$ cat config.mk
export PLATFORM = ihp-sg13g2
export DESIGN_NAME = cache_fill_ctrl
export DESIGN_NICKNAME = d
export VERILOG_FILES = /design/src/rtl/cache_ctrl_pkg.sv /design/src/rtl/cache_fill_ctrl.sv
export SDC_FILE = /design/constraint.sdc
export NUM_CORES = 1
export LEC_CHECK = 0
export BUFFER_PORTS_ARGS = -buffer_cell sg13g2_buf_2
export CAP_MARGIN = 40
export CORE_MARGIN = 24
export CORE_UTILIZATION = 50
export CTS_CLUSTER_DIAMETER = 150
export DETAILED_ROUTE_END_ITERATION = 12
export PLACE_DENSITY = 0.75
export SLEW_MARGIN = 20
export SYNTH_ARGS = -nofsm -noshare
export SYNTH_HDL_FRONTEND = slang
export SYNTH_SLANG_ARGS = --single-unit
$ cat constraint.sdc
create_clock -name clk -period 5.2 [get_ports clk]
set_input_delay 0.26 -clock clk [delete_from_list [all_inputs] [get_ports clk]]
set_output_delay 0.26 -clock clk [all_outputs]
set_load 0.05 [all_outputs]
$ cat src/rtl/cache_ctrl_pkg.sv
// Shared types and address helpers for the requester-side cache fill controller.
package cache_ctrl_pkg;

    localparam int IDX_BITS_DEF   = 2;
    localparam int ADDR_WIDTH_DEF = 8;
    localparam int DATA_WIDTH_DEF = 16;
    localparam int CNT_WIDTH_DEF  = 16;
    localparam int TAG_BITS_DEF   = ADDR_WIDTH_DEF - IDX_BITS_DEF;

    typedef enum logic [2:0] {
        IDLE,
        LOOKUP,
        MISS_REQ,
        MISS_WAIT,
        FILL,
        RESPOND
    } fsm_state_t;

    function automatic logic [TAG_BITS_DEF-1:0] get_tag(
        input logic [ADDR_WIDTH_DEF-1:0] addr
    );
        return addr[ADDR_WIDTH_DEF-1:IDX_BITS_DEF];
    endfunction

    function automatic logic [IDX_BITS_DEF-1:0] get_idx(
        input logic [ADDR_WIDTH_DEF-1:0] addr
    );
        return addr[IDX_BITS_DEF-1:0];
    endfunction

endpackage

$ cat src/rtl/cache_fill_ctrl.sv
// Single-outstanding read controller: looks up cache port A, fetches and
// fills from backing memory on a miss, then returns the word.
module cache_fill_ctrl
    import cache_ctrl_pkg::*;
#(
    parameter int IDX_BITS   = IDX_BITS_DEF,
    parameter int DATA_WIDTH = DATA_WIDTH_DEF,
    parameter int ADDR_WIDTH = ADDR_WIDTH_DEF,
    parameter int CNT_WIDTH  = CNT_WIDTH_DEF
) (
    input  logic                  clk,
    input  logic                  reset,
    input  logic                  req_valid_i,
    output logic                  req_ready_o,
    input  logic [ADDR_WIDTH-1:0] req_addr_i,
    output logic                  resp_valid_o,
    input  logic                  resp_ready_i,
    output logic [DATA_WIDTH-1:0] resp_data_o,
    output logic [ADDR_WIDTH-1:0] cache_addra_o,
    output logic                  cache_cea_o,
    output logic                  cache_we_o,
    output logic [DATA_WIDTH-1:0] cache_wdata_o,
    input  logic [DATA_WIDTH-1:0] cache_rdataa_i,
    input  logic                  cache_rhita_i,
    output logic                  mem_req_valid_o,
    input  logic                  mem_req_ready_i,
    output logic [ADDR_WIDTH-1:0] mem_req_addr_o,
    input  logic                  mem_resp_valid_i,
    input  logic [DATA_WIDTH-1:0] mem_resp_data_i,
    output logic [CNT_WIDTH-1:0]  hit_count_o,
    output logic [CNT_WIDTH-1:0]  miss_count_o
);

    fsm_state_t state_q, state_d;

    logic [ADDR_WIDTH-1:0] addr_q, addr_d;
    logic [DATA_WIDTH-1:0] data_q, data_d;
    logic [CNT_WIDTH-1:0]  hit_q, hit_d;
    logic [CNT_WIDTH-1:0]  miss_q, miss_d;

    logic                  req_ready_q, req_ready_d;
    logic                  resp_valid_q, resp_valid_d;
    logic [DATA_WIDTH-1:0] resp_data_q, resp_data_d;
    logic [ADDR_WIDTH-1:0] cache_addra_q, cache_addra_d;
    logic                  cache_cea_q, cache_cea_d;
    logic                  cache_we_q, cache_we_d;
    logic [DATA_WIDTH-1:0] cache_wdata_q, cache_wdata_d;
    logic                  mem_req_valid_q, mem_req_valid_d;
    logic [ADDR_WIDTH-1:0] mem_req_addr_q, mem_req_addr_d;

    // The cache indexes on the low bits and compares the rest as tag.
    logic [ADDR_WIDTH-1:0] line_addr;
    assign line_addr = {addr_d[ADDR_WIDTH-1:IDX_BITS], addr_d[IDX_BITS-1:0]};

    always_comb begin
        state_d = state_q;
        addr_d  = addr_q;
        data_d  = data_q;
        hit_d   = hit_q;
        miss_d  = miss_q;

        unique case (state_q)
            IDLE: begin
                if (req_valid_i) begin
                    addr_d  = req_addr_i;
                    state_d = LOOKUP;
                end
            end
            LOOKUP: begin
                if (cache_rhita_i) begin
                    data_d  = cache_rdataa_i;
                    hit_d   = hit_q + CNT_WIDTH'(1);
                    state_d = RESPOND;
                end else begin
                    miss_d  = miss_q + CNT_WIDTH'(1);
                    state_d = MISS_REQ;
                end
            end
            MISS_REQ: begin
                if (mem_req_ready_i) begin
                    state_d = MISS_WAIT;
                end
            end
            MISS_WAIT: begin
                if (mem_resp_valid_i) begin
                    data_d  = mem_resp_data_i;
                    state_d = FILL;
                end
            end
            FILL: begin
                state_d = RESPOND;
            end
            RESPOND: begin
                if (resp_ready_i) begin
                    state_d = IDLE;
                end
            end
            default: begin
                state_d = IDLE;
            end
        endcase

        // Outputs are decoded from the next state so they leave a flop.
        req_ready_d     = (state_d == IDLE);
        cache_cea_d     = (state_d == LOOKUP) || (state_d == FILL);
        cache_we_d      = (state_d == FILL);
        cache_addra_d   = cache_cea_d ? line_addr : '0;
        cache_wdata_d   = cache_we_d ? data_d : '0;
        mem_req_valid_d = (state_d == MISS_REQ);
        mem_req_addr_d  = mem_req_valid_d ? addr_d : '0;
        resp_valid_d    = (state_d == RESPOND);
        resp_data_d     = resp_valid_d ? data_d : '0;
    end

    always_ff @(posedge clk or posedge reset) begin
        if (reset) begin
            state_q         <= IDLE;
            addr_q          <= '0;
            data_q          <= '0;
            hit_q           <= '0;
            miss_q          <= '0;
            req_ready_q     <= 1'b1;
            resp_valid_q    <= 1'b0;
            resp_data_q     <= '0;
            cache_addra_q   <= '0;
            cache_cea_q     <= 1'b0;
            cache_we_q      <= 1'b0;
            cache_wdata_q   <= '0;
            mem_req_valid_q <= 1'b0;
            mem_req_addr_q  <= '0;
        end else begin
            state_q         <= state_d;
            addr_q          <= addr_d;
            data_q          <= data_d;
            hit_q           <= hit_d;
            miss_q          <= miss_d;
            req_ready_q     <= req_ready_d;
            resp_valid_q    <= resp_valid_d;
            resp_data_q     <= resp_data_d;
            cache_addra_q   <= cache_addra_d;
            cache_cea_q     <= cache_cea_d;
            cache_we_q      <= cache_we_d;
            cache_wdata_q   <= cache_wdata_d;
            mem_req_valid_q <= mem_req_valid_d;
            mem_req_addr_q  <= mem_req_addr_d;
        end
    end

    assign req_ready_o     = req_ready_q;
    assign resp_valid_o    = resp_valid_q;
    assign resp_data_o     = resp_data_q;
    assign cache_addra_o   = cache_addra_q;
    assign cache_cea_o     = cache_cea_q;
    assign cache_we_o      = cache_we_q;
    assign cache_wdata_o   = cache_wdata_q;
    assign mem_req_valid_o = mem_req_valid_q;
    assign mem_req_addr_o  = mem_req_addr_q;
    assign hit_count_o     = hit_q;
    assign miss_count_o    = miss_q;

    // Memory may not answer in the cycle its request is accepted.
    a_no_early_resp: assert property (
        @(posedge clk) disable iff (reset)
        !(mem_req_valid_o && mem_req_ready_i && mem_resp_valid_i)
    );

endmodule

==> results.md, run 1 <==
* Area leader, netlist: dfrbpq_1
* Most frequent cell after synthesis: dfrbpq_1
* Hold EP: cache_wdata_o[15]
* Total CTS buffers at 17
* Post-Syn Area at 7830 µm²
* Worst Hold Class: in2reg
* DRC violations left at 0
* Psw at 0.714 mW
* Util after Layout at 62.9%
* Critical Path Sink Type: register
* Area grow syn2layout at 21.3%
* Cell row count at 32
* Initial cell density of the core at 51.8%
* Slowest stage cell, crit path: dfrbpq_1
* Sequential Power Share at 59.4%
* Max cap viols at 0
* Clock Skew at 5.91 ps
* Pins over their slew limit at 0
* Clock power frac at 15.7%
* Routed len/inst at 29.4 µm
* Clock-pin slew on the worst setup and hold paths at 40 ps
* Total power at 2.66 mW
* Hold path startpoint: mem_resp_data_i[15]
* Pwr dens at 280 nW/µm²
* # Post-CTS Setup Buffers at 0
* R2r startpoint: state_q[0]
* Io pins at 132
* Final worst setup slack at 3700 ps
* YS warnings at 1
* Worst R2R Path Depth at 7
* GRT Util Overall at 6.88%
* Synthesized net count at 390
* Endpoints failing hold at 0
* Worst setup SP type: register
* Routed Antenna Nets at 0
* IO buf count at 131
* Well Taps at 0
* Top cells by area, synth: dfrbpq_1 (70%), xnor2_1 (4.6%), nand2_1 (4.5%), a22oi_1 (2.6%), and2_1 (2.6%)
* R2R Setup Slk at 3700 ps
* Pint at 1.95 mW
* Main synth FF type: dfrbpq_1
* Seq/Total Area, Yosys at 70.1%
* Max-fanout violation count at 1
* Routability cong. at 0.546
* Post-cts sizing count at 0
* Vias in the first global route at 3209
* Crit path buf inv count at 3
* First drt pass iteration count at 4
* DR iter-0 viols at 147
* Setup Crit Path Kind: reg2reg
* Slew @ Worst Pin at 274 ps
* Crit path max-delay family: simple AND/OR/NAND/NOR gates
* Final setup fails at 0
* Die height at 173 µm
* Global route total overflow at 0
* Violated checks: fanout limit
* CP max stage delay at 250 ps
* Achievable Freq at 0.666 GHz
* CTS tree: built
* ANT cells at 0
* Tcrit/Tclk final at 28.9%
* Pin count of the biggest net entering global routing at 17
* Synth Register Bits at 112
* Hold_ws at 98.1 ps
* Detailed Route WL at 15.0 mm
* Via density at 5.60
* Worst slew margin at 89.1%
* Commonest cells post-synth: dfrbpq_1 (112), nand2_1 (48), inv_1 (26)
* Die ar. at 30000 µm²
* Global-route wire length before repair at 23.2 mm
* WP data arrival at 1700 ps
* CTS Hold Buffers Added at 0
* Status: finished with violations
* Syn Inst Count at 343
* Synthesized area per cell at 22.8 µm²
* CTS Root Cell: buf_4
* Placement Setup Slack at 3660 ps
* Net Sw Frac at 26.8%
* Share of layout cells above drive strength 1 at 30.7%
* DP Wirelength at 12.1 mm
* Clk sink count at 112
* R2r endpoint: resp_data_o[11]
* Share of the synthesized area in the top cell type at 70.1%
* Peak VDD IR at 5.15 mV
* Leak pwr at 410 nW
* Nets@finish at 560
* CORE AREA at 15100 µm²
* Worst path cell trace: nor2b_2 > nand2_1 > inv_2 > buf_1 > buf_1 > nand2_1 > a21oi_1
* TNS Setup at 0 ps
* Yosys cell types at 30
* Hold path depth at 3
* Worst skew pair latency at 330 ps
* H-tree depth at 4
* Die Width at 173 µm
* Clock tree buffer depth at 2
* Initial antenna violation count at 0
* Crit Path Max Fanout at 8
* RSZ-0062 raised after global routing: no
* CP required at 5400 ps
* Final min period at 1500 ps
* Total number of vias at 2860
* Comb power frac at 25.0%
[registers in the layout (all words and copies together), names as in the netlist]
name and cells:
addr_q 8, cache_addra_o 8, data_q 16, mem_req_addr_o 8, mem_req_valid_o 1, hit_count_o 16, miss_count_o 16, state_q 3
cache_cea_o 1, cache_we_o 1, resp_valid_o 1, cache_wdata_o 16, resp_data_o 16, req_ready_o 1
[routing by layer]
| metal | vias to the layer above | track usage [%] | wire, µm |
|---|---|---|---|
| Metal5 | - | 0 | 0 |
| Metal4 | 0 | 0 | 204 |
| Metal3 | 31 | 11.3 | 6700 |
| Metal2 | 1270 | 16.8 | 8130 |
| Metal1 | 1559 | - | - |
[tightest hold or removal path, delay by kind of cell]
family	cells	cell delay (ps)
buffers and inverters	2	90
and+or+nand+nor	1	50
[through the flow]
step	std cells	area, µm²
3_3_place_gp	494	9100
5_1_grt	511	9490
4_1_cts	511	9490
2_1_floorplan	343	7830
3_5_place_dp	494	9100
6_report	511	9490
[layout make-up]
cell class | instances | area, µm²
fillers | 744 | 5600
flip-flops and latches | 112 | 5490
multi-input cells | 193 | 2050
repair buffers | 162 | 1410
clock buffers | 17 | 392
inverters | 27 | 149
[kinds of logic (layout without fill, tap and decap cells)]
kind of cell	count (synthesis)	in the layout	synth area share [%]
AO/OA/AOI/OAI	39	39	5.00
XOR/XNOR	32	32	5.94
buffers and inverters	38	206	3.69
flip-flops	112	112	70.1
multiplexers	8	8	1.86
AND/OR/NAND/NOR	114	114	13.4
[worst max-delay path by stage]
stage / startpoint / endpoint / cells after the start
final: state_q[0] / resp_data_o[11] / 7
after global routing: state_q[0] / resp_data_o[9] / 7
after CTS: state_q[0] / resp_data_o[9] / 7
after detailed placement: reset / cache_wdata_o[7] / 6
after global placement: reset / cache_wdata_o[7] / 6
after floorplan: reset / addr_q[0] / 1
[placed cells by master (no fill, tap or decap), types with 4 or more instances in the layout]
master,n
xor2_1,7
a22oi_1,19
and4_1,4
nand4_1,6
buf_1,31
xnor2_1,25
and2_1,22
buf_2,131
buf_8,16
inv_1,26
nand3_1,8
dfrbpq_1,112
nand2_1,48
nor3_1,4
nor2b_1,4
a21oi_1,16
nor2_1,4
nor4_2,4
mux2_1,8
[power by group through the flow]
stage               combinational (mW)  clock, mW  sequential, mW
detailed placement               0.671          0            1.59
global placement                 0.658          0            1.58
finish                           0.664      0.416            1.58
floorplan                        0.244          0            1.80
CTS                              0.674      0.429            1.58
global route                     0.718      0.461            1.60
No activity file was read; power rests on OpenSTA's default activity.
==> run 2, diff against run 1 <==
--- a/config.mk
+++ b/config.mk
@@ -5,6 +5,7 @@
 export SDC_FILE = /design/constraint.sdc
 export NUM_CORES = 1
 export LEC_CHECK = 0
+export ABC_AREA = 1
 export BUFFER_PORTS_ARGS = -buffer_cell sg13g2_buf_2
 export CAP_MARGIN = 40
 export CORE_MARGIN = 24
==> constraint.sdc (replaced) <==
create_clock -name clk -period 1.5 [get_ports clk]
set_input_delay 0.075 -clock clk [delete_from_list [all_inputs] [get_ports clk]]
set_output_delay 0.075 -clock clk [all_outputs]
set_load 0.05 [all_outputs]
==> run 2 against run 1 <==
  * The flow still finishes with violations (fanout limit)
  * Flip-flop and latch count did not move
  * Cell count rose by 25%
  * Area after synthesis rose by 2.2%
  * Clock skew barely moved
  * Combinational power rose to 3.7 times the previous value
  * Via count rose by 23%
  * Clock-buffer cell count did not move
  * Maximum frequency rose by 10%
  * Sequential share of layout area fell by 5.6 points
  * Largest power group unchanged
==> results.md, run 2 <==
* Pwr dens at 879 nW/µm² (+210%)
* Seq/Total Area, Yosys at 68.6% (-1.5 points)
* Die ar. at 30400 µm² (+1.6%)
* CTS tree: built
* Crit path max-delay family: simple AND/OR/NAND/NOR gates
* YS warnings at 1 (unchanged)
* IO buf count at 131 (unchanged)
* CORE AREA at 15300 µm² (+1.2%)
* WP data arrival at 1570 ps (-130 ps)
* Pin count of the biggest net entering global routing at 17 (unchanged)
* Most frequent cells in the layout: buf_2 (134), dfrbpq_1 (112), inv_1 (53)
* Initial antenna violation count at 0 (unchanged)
* First drt pass iteration count at 4 (unchanged)
* GRT Util Overall at 7.63% (+0.74 points)
* Area leader, netlist: dfrbpq_1
* Routability cong. at 0.549 (+0.64%)
* Max cap viols at 0 (unchanged)
* Total CTS buffers at 17 (unchanged)
* DR iter-0 viols at 161 (+9.5%)
* Status: finished with violations
* Clock-pin slew on the worst setup and hold paths at 40 ps (about the same)
* Io pins at 132 (unchanged)
* Worst Hold Class: in2reg
* Worst slew margin at 88.7% (-0.39 points)
* Global-route wire length before repair at 26.2 mm (+13%)
* Pins over their slew limit at 0 (unchanged)
* Global route total overflow at 0 (unchanged)
* TNS Setup at 0 ps (unchanged)
* Routed len/inst at 26.9 µm (-8.6%)
* Crit Path Max Fanout at 8 (unchanged)
* Endpoints failing hold at 0 (unchanged)
* Vias in the first global route at 3624 (+13%)
* Synthesized net count at 464 (+19%)
* Tcrit/Tclk final at 90.9% (+62 points)
* Syn Inst Count at 417 (+22%)
* Setup Crit Path Kind: reg2reg
* Synthesized area per cell at 19.2 µm² (-16%)
* Main synth FF type: dfrbpq_1
* Die height at 174 µm (+0.77%)
* Commonest non-fill, non-tap cell in the layout: buf_2
* Placement Setup Slack at 122 ps (-3540 ps)
* Nets@finish at 688 (+23%)
* Total number of vias at 3518 (+23%)
* DP Wirelength at 13.0 mm (+7.7%)
* Commonest cells post-synth: dfrbpq_1 (112), inv_1 (55), nand2_1 (52)
* Cell row count at 32 (unchanged)
* Slew @ Worst Pin at 284 ps (+9.87 ps)
* RSZ-0062 raised after global routing: no
* CP max stage delay at 220 ps (-30 ps)
* Leak pwr at 379 nW (-7.6%)
* Routed Antenna Nets at 0 (unchanged)
* Peak VDD IR at 30.4 mV (+490%)
* Final min period at 1360 ps (-139 ps)
* Share of the synthesized area in the top cell type at 68.6% (-1.5 points)
* DRC violations left at 0 (unchanged)
* CP required at 1710 ps (-3690 ps)
* Final worst setup slack at 136 ps (-3560 ps)
* Most frequent cell after synthesis: dfrbpq_1
* Worst skew pair latency at 340 ps (about the same)
* H-tree depth at 4 (unchanged)
* Crit path top cell by count: nor2_1
* Via density at 5.51 (-1.6%)
* ANT cells at 0 (unchanged)
* Max-fanout violation count at 1 (unchanged)
* Crit path buf inv count at 3 (unchanged)
* CTS Root Cell: buf_4
* Clk sink count at 112 (unchanged)
* Clock Skew at 5.67 ps (-0.234 ps)
* Slowest stage cell, crit path: dfrbpq_1
* Share of layout cells above drive strength 1 at 25.0% (-5.7 points)
* Detailed Route WL at 17.2 mm (+14%)
* Critical Path Sink Type: register
* Well Taps at 0 (unchanged)
* Worst setup SP type: register
* Post-Syn Area at 7990 µm² (+2.2%)
* Worst path cell trace: nor2_2 > inv_1 > nor2_1 > nand2_2 > buf_1 > nand2_1 > nor3_1 > nand2_1 > nor2_1 > inv_1 > nor2_1
* Synth Register Bits at 112 (unchanged)
* Top cells by area, synth: dfrbpq_1 (69%), nand2_1 (4.7%), o21ai_1 (4.4%), nor2_1 (4.3%), inv_1 (3.7%)
* Die Width at 174 µm (+0.77%)
* Clock tree buffer depth at 2 (unchanged)
* Area grow syn2layout at 31.6%
* Violated checks: fanout limit
* Final setup fails at 0 (unchanged)
* Yosys cell types at 19 (-37%)
* Achievable Freq at 0.733 GHz (+10%)
* Initial cell density of the core at 52.4% (+0.51 points)
[run 2: per-stage QoR]
stage | area (µm²) | util, % | cells | hold WS [ps] | power, mW
6_report | 10500 | 68.9 | 639 | 47.2 | 9.25
5_1_grt | 10500 | 68.9 | 639 | 28.3 | 9.64
4_1_cts | 10500 | 68.8 | 637 | 33.7 | 9.29
3_5_place_dp | 9420 | 61.7 | 578 | 244 | 7.77
3_3_place_gp | 9420 | 61.7 | 578 | 241 | 7.69
2_1_floorplan | 8000 | - | 417 | 169 | 6.94
[run 2: routing by layer]
layer	track usage (%)	routed length, µm	up-vias
Metal1	-	-	1847
Metal2	20.9	10000	1586
Metal3	10.2	6530	83
Metal4	0.623	664	2
Metal5	0	7	-
[run 2: worst register-to-register path, stage delays in order (launching register included)]
cell	delay [ps]
dfrbpq_1	220
nor2_2	70
inv_1	60
nor2_1	50
nand2_2	40
buf_1	130
nand2_1	100
nor3_1	150
nand2_1	110
nor2_1	80
inv_1	140
nor2_1	90
[run 2: logic make-up after synthesis]
kind of cell / count (synthesis) / synth area share, %
AND/OR/NAND/NOR: 154 / 15.5
flip-flops: 112 / 68.6
AO/OA/AOI/OAI: 67 / 7.60
buffers and inverters: 64 / 4.61
XOR/XNOR: 20 / 3.63
[run 2: path summary, 6_finish.rpt]
kind	from	end	cells past startpoint	slack [ps]
max	state_q[2]	mem_req_addr_o[5]	11	140
min reg2reg	miss_count_o[4]	miss_count_o[4]	2	300
min in group asynchronous	reset	state_q[2]	3	160
max in group asynchronous	reset	cache_wdata_o[1]	4	1020
max reg2reg	state_q[2]	mem_req_addr_o[5]	11	140
min	resp_ready_i	resp_valid_o	4	50
[run 2: cell type report]
cell class	count	area (µm²)
sequential	112	5490
fill	683	4750
timing repair buffer	213	2190
multi-input combinational	241	2140
clock buffer	17	392
inverter	56	314
[run 2: what timing repair did]
| action | 4_1_cts | 5_1_grt |
|---|---|---|
| setup buffers | 0 | 2 |
| hold endpoints to repair | 64 | 0 |
| gates resized for setup | 0 | 2 |
| endpoints found under the setup margin | 0 | 6 |
| hold buffers | 42 | 0 |
[run 2: power breakdown]
part | switching, mW | total (mW) | internal, mW
logic | 1.69 | 2.46 | 0.764
clock network | 0.661 | 1.47 | 0.805
registers | 0.205 | 5.32 | 5.12
total | 2.56 | 9.25 | 6.69
